`src/rtl/pi_loop_sequencer.sv`:
```
// rtl/pi_loop_sequencer.sv - PI loop sequencer: sample accept, pipeline wait, integral commit, DAC output
module pi_loop_sequencer #(
    parameter int INPUT_WIDTH  = 18,
    parameter int OUTPUT_WIDTH = 32,
    parameter int DAC_WIDTH    = 20,
    parameter int PIPE_LATENCY = 4,
    parameter int OUT_SHIFT    = 10
) (
    input  logic                           clk,
    input  logic                           rst_L,
    input  logic                           enable,
    input  logic                           integral_clear,
    input  logic        [OUTPUT_WIDTH-2:0] integral_limit,
    input  logic signed [INPUT_WIDTH-1:0]  setpoint,
    input  logic signed [INPUT_WIDTH-1:0]  sample_data,
    input  logic                           sample_valid,
    output logic                           sample_ready,
    output logic signed [INPUT_WIDTH-1:0]  pipe_setpoint,
    output logic signed [INPUT_WIDTH-1:0]  pipe_actual,
    output logic signed [OUTPUT_WIDTH-1:0] pipe_integral_input,
    input  logic signed [OUTPUT_WIDTH-1:0] pipe_integral_result,
    input  logic signed [OUTPUT_WIDTH-1:0] pipe_pi_result,
    output logic signed [DAC_WIDTH-1:0]    out_data,
    output logic                           out_valid,
    input  logic                           out_ready,
    output logic                           int_sat,
    output logic                           out_sat
);

    localparam int CNT_W = $clog2(PIPE_LATENCY + 1);
    localparam logic signed [OUTPUT_WIDTH-1:0] DAC_MAX =
        {{(OUTPUT_WIDTH-DAC_WIDTH+1){1'b0}}, {(DAC_WIDTH-1){1'b1}}};
    localparam logic signed [OUTPUT_WIDTH-1:0] DAC_MIN = ~DAC_MAX;

    typedef enum logic [1:0] {
        S_IDLE,
        S_WAIT,
        S_OUTPUT
    } state_t;

    state_t             state;
    state_t             state_next;
    logic [CNT_W-1:0]   cnt;
    logic               clear_pending;
    logic               accept;
    logic               commit;
    logic               out_hs;

    logic signed [OUTPUT_WIDTH-1:0] limit_pos;
    logic signed [OUTPUT_WIDTH-1:0] limit_neg;
    logic signed [OUTPUT_WIDTH-1:0] int_clamped;
    logic                           int_clamp_hit;
    logic signed [OUTPUT_WIDTH-1:0] pi_shifted;
    logic signed [DAC_WIDTH-1:0]    out_next;
    logic                           out_sat_hit;

    always_comb begin
        state_next   = state;
        sample_ready = (state == S_IDLE) && enable && rst_L;
        accept       = sample_valid && sample_ready;
        commit       = (state == S_WAIT) && (cnt == '0);
        out_hs       = (state == S_OUTPUT) && out_valid && out_ready;
        case (state)
            S_IDLE:   if (accept) state_next = S_WAIT;
            S_WAIT:   if (commit) state_next = S_OUTPUT;
            S_OUTPUT: if (out_hs) state_next = S_IDLE;
            default:  state_next = S_IDLE;
        endcase
        if (!enable) state_next = S_IDLE;
    end

    // Anti-windup clamp against a symmetric window; limit is always non-negative
    always_comb begin
        limit_pos     = $signed({1'b0, integral_limit});
        limit_neg     = -limit_pos;
        int_clamped   = pipe_integral_result;
        int_clamp_hit = 1'b0;
        if (pipe_integral_result > limit_pos) begin
            int_clamped   = limit_pos;
            int_clamp_hit = 1'b1;
        end else if (pipe_integral_result < limit_neg) begin
            int_clamped   = limit_neg;
            int_clamp_hit = 1'b1;
        end
    end

    always_comb begin
        pi_shifted  = pipe_pi_result >>> OUT_SHIFT;
        out_next    = pi_shifted[DAC_WIDTH-1:0];
        out_sat_hit = 1'b0;
        if (pi_shifted > DAC_MAX) begin
            out_next    = DAC_MAX[DAC_WIDTH-1:0];
            out_sat_hit = 1'b1;
        end else if (pi_shifted < DAC_MIN) begin
            out_next    = DAC_MIN[DAC_WIDTH-1:0];
            out_sat_hit = 1'b1;
        end
    end

    always_ff @(posedge clk) begin
        if (!rst_L) begin
            state               <= S_IDLE;
            cnt                 <= '0;
            clear_pending       <= 1'b0;
            pipe_setpoint       <= '0;
            pipe_actual         <= '0;
            pipe_integral_input <= '0;
            out_data            <= '0;
            out_valid           <= 1'b0;
            int_sat             <= 1'b0;
            out_sat             <= 1'b0;
        end else begin
            state <= state_next;
            if (accept) begin
                pipe_setpoint <= setpoint;
                pipe_actual   <= sample_data;
                cnt           <= CNT_W'(PIPE_LATENCY);
            end else if ((state == S_WAIT) && (cnt != '0)) begin
                cnt <= cnt - 1'b1;
            end

            if (!enable) begin
                out_valid           <= 1'b0;
                pipe_integral_input <= '0;
                clear_pending       <= 1'b0;
            end else if (commit) begin
                out_valid     <= 1'b1;
                out_data      <= out_next;
                out_sat       <= out_sat_hit;
                clear_pending <= 1'b0;
                // A clear on the commit edge, or one latched during WAIT, beats the result
                if (integral_clear || clear_pending) begin
                    pipe_integral_input <= '0;
                    int_sat             <= 1'b0;
                end else begin
                    pipe_integral_input <= int_clamped;
                    int_sat             <= int_clamp_hit;
                end
            end else begin
                if (out_hs) out_valid <= 1'b0;
                if (integral_clear) begin
                    if (state == S_WAIT) clear_pending       <= 1'b1;
                    else                 pipe_integral_input <= '0;
                end
            end
        end
    end

endmodule
```
`config.mk`:
```
export PLATFORM = asap7
export DESIGN_NAME = pi_loop_sequencer
export DESIGN_NICKNAME = d
export VERILOG_FILES = /design/src/rtl/pi_loop_sequencer.sv
export SDC_FILE = /design/constraint.sdc
export NUM_CORES = 1
export LEC_CHECK = 0
export BUFFER_PORTS_ARGS = -buffer_cell BUFx2_ASAP7_75t_R
export CAP_MARGIN = 25
export CORE_AREA = 1 1 16.9 17.1
export CORNER = TC
export DETAILED_ROUTE_END_ITERATION = 8
export DIE_AREA = 0 0 17.9 18.1
export PLACE_DENSITY = 0.76
export SETUP_SLACK_MARGIN = 20.0
export SLEW_MARGIN = 0
export SYNTH_ARGS = -nofsm -noshare
export SYNTH_HDL_FRONTEND = slang
export SYNTH_SLANG_ARGS = --single-unit
export TNS_END_PERCENT = 30
```
`constraint.sdc`:
```
# times in ps, capacitances in fF
create_clock -name clk -period 980 [get_ports clk]
set_input_delay 147 -clock clk [delete_from_list [all_inputs] [get_ports clk]]
set_output_delay 147 -clock clk [all_outputs]
set_load 0.5 [all_outputs]
```
==> run summary <==
Max FO, Critical Path -> 16
Critical path class -> primary input to register
Worst Path Required -> 1035 ps
Int Power -> 0.1869 mW
Port Buffer Count -> 218
Largest net degree at the start of global routing -> 63
Rows -> 59
Resized cells post-CTS -> 0
Reg clk slew, reported paths -> 34 ps
CTS max path bufs -> 2
Clk sinks -> 97
Seq/Total Area, Yosys -> 25.26%
Area delta synth->final -> 14.40%
Drt first pass iters -> 4
DRT antenna net count -> 0
CP Launch Type -> primary input
Overall routing resource usage -> 10.18%
Vias in the first global route -> 8,629
IO Pins -> 229
Post-DP HPWL -> 2074 um
Crit. End Element -> register
Die Width -> 17.90 um
Vias per std cell -> 7.747
Final min period -> 691.1 ps
RSZ-0062 raised after global routing -> no
Distinct cells, synth -> 40
CORE AREA -> 252.0 um2
Final Max Slew Viols -> 0
Total gr overflow -> 0
Comb pwr share -> 29.9%
CP max stage delay -> 92 ps
Fill cells -> 1,338
Headroom to the max-slew limit -> 18.07%
Total Nets Final -> 1,249
Max Fclk -> 1447 MHz
Post-route setup TNS -> 0 ps
Proportion of layout cells with a drive suffix above 1 -> 47.81%
Worst path cell trace -> BUFx2 -> OR5x1 -> OR3x1 -> OR3x1 -> NAND2x1 -> OA22x2 -> AND4x1 -> AND2x4 -> OAI21x1 -> NOR2x1 -> BUFx3 -> OA211x2 -> AO221x1
Worst R2R Setup Slack -> 544 ps
Outcome -> complete, no violations
CTS tree -> done
Worst min path class -> register to register
Synth Register Bits -> 97
Vias -> 9,567
Switching power -> 0.09381 mW
Final core occ -> 50.82%
CTS Hold Buffers Added -> 0
Height of the die -> 18.10 um
Gate Count Post-Synth -> 953
Avg Synthesized Cell Area -> 0.1175 um2
LEAKAGE -> 113.6 nW
Sw Share -> 33.40%
Final wirelength -> 2815 um
Critical-path cell with the highest stage delay -> OR5x1
Placer congestion estimate -> 0.5509
PwrDens -> 2193 nW/um2
Synth Flop Type -> DFFHQNx1
Max_cap viols -> 0
1st-iter DRT viols -> 272
Worst Path Arrival -> 746 ps
Setup Fix Bufs, Post-CTS -> 0
Final period util -> 70.52%
Drc violations -> 0
First-pass GRT wire length -> 4359 um
Sequential share of power -> 43.7%
Fraction of registers with async set/reset -> 0%
Diodes inserted -> 0
Worst Tran Pin Value -> 262.2 ps
CTS buffer count -> 9
Root buffer cell -> BUFx4
Routed len/inst -> 2.279 um
Worst vdd rail ir drop -> 1.122 mV
Netlist Area Pre-Place -> 112.0 um2
H-Tree Depth -> 3
Final hold viol count -> 0
Most frequent cell on the critical path -> OR3x1
Clk pwr share -> 26.4%
Synth warn -> 1
Clk_skew -> 3.939 ps
Initial Util -> 44.43%
Clock Latency Late Sink -> 67 ps
Syn_nets -> 1,090
Setup violators final -> 0
Die area -> 324.0 um2
[path summary, 6_finish.rpt]
path / startpoint / endpoint / cells after the start
setup / recovery: integral_limit[0] / pipe_integral_input[26]$_SDFFE_PN0P_ / 13
hold / removal: pipe_integral_input[26]$_SDFFE_PN0P_ / pipe_integral_input[26]$_SDFFE_PN0P_ / 2
setup reg to reg: cnt[0]$_SDFFE_PP0P_ / pipe_integral_input[16]$_SDFFE_PN0P_ / 6
hold reg to reg: pipe_integral_input[26]$_SDFFE_PN0P_ / pipe_integral_input[26]$_SDFFE_PN0P_ / 2
[critical path: cells and delay by family]
kind	cells	cell delay (ps)
and+or+nand+nor	7	410
AOI/OAI and AO/OA	4	96
buffers and inverters	2	76
[synth_stat cells (16+ instances only)]
cell type / instances / area, um2
OR2x2: 16 / 1.400
INVx1: 151 / 6.605
OAI21x1: 16 / 1.866
AO221x1: 20 / 2.916
AO222x2: 19 / 3.324
MAJx2: 16 / 2.100
DFFHQNx1: 97 / 28.29
NOR2x1: 35 / 3.062
NAND2x1: 20 / 1.750
AND2x2: 31 / 2.712
XNOR2x2: 38 / 6.094
AO21x1: 103 / 9.010
OA211x2: 87 / 10.15
OR4x1: 16 / 1.633
OA21x2: 52 / 5.307
OR3x1: 34 / 2.974
AND3x1: 38 / 3.324
BUFx2: 63 / 4.593
[layout by cell type (no fill, tap or decap), drive strengths merged, types with 6 or more instances in the layout]
master,Yosys,routed
AO222,19,19
INV,151,156
AO32,6,6
AOI21,7,7
BUF,74,231
AND3,38,38
MAJ,16,16
DFFHQN,97,97
OA211,87,87
OAI21,16,16
AO31,6,6
OR4,17,17
OR3,34,34
AND2,32,32
OR2,16,16
OA31,13,13
AO21,103,103
AND5,9,9
OA21,52,52
NAND2,20,20
NOR2,36,36
AND4,12,12
XOR2,9,9
AO221,20,20
XNOR2,39,39
[registers in the layout, summed over array words and instances, names as in the netlist]
register,count
clear_pending,1
out_data,20
cnt,3
out_valid,1
pipe_setpoint,18
out_sat,1
state,2
pipe_integral_input,32
int_sat,1
pipe_actual,18
[through the flow]
stage	cell area, um2	std cells	total power, mW	setup slack [ps]	hold WS [ps]
finish	128.1	1235	0.2809	288.9	70.37
detailed placement	125.8	1219	0.2115	219.3	71.16
floorplan	112.0	953	0.1924	361.7	69.53
CTS	128.1	1235	0.2819	300.3	70.69
global placement	125.8	1219	0.2111	224.2	70.89
global route	128.1	1235	0.2888	278.9	73.17
[power groups by stage]
stage	clock network, mW	registers, mW	logic [mW]
6_report	0.0741	0.123	0.0841
5_1_grt	0.0782	0.123	0.0878
4_1_cts	0.0754	0.123	0.0838
3_5_place_dp	0	0.128	0.0835
3_3_place_gp	0	0.128	0.0831
2_1_floorplan	0	0.128	0.0645
[cell families (layout without fill, tap and decap cells)]
logic type	after synthesis	in the layout	share of synthesized area (%)
AOI/OAI and AO/OA	343	343	36.15
buffers and inverters	225	389	11.09
and+or+nand+nor	224	224	18.74
DFF	97	97	25.26
xor gates and xnor gates	48	48	6.888
adders and majority gates	16	16	1.875
[per-layer routing]
metal,global-route usage [%],up-vias,wire (um)
M1,-,3720,-
M2,24.48,5104,1075
M3,19.54,650,1279
M4,3.432,93,362
M5,2.355,0,97
M6,0,0,0
M7,0,-,0
[final cells by class]
class                   instances  area (um2)  area share, %
inverters                     151       6.605          5.156
clock inverters                 7       1.341          1.047
well taps                     118       3.441          2.686
repair buffers                222       16.24          12.68
flip-flops and latches         97       28.29          22.08
multi-input cells             631       71.27          55.63
clock buffers                   9      0.9185         0.7170
(Power assumes the default switching activity.)
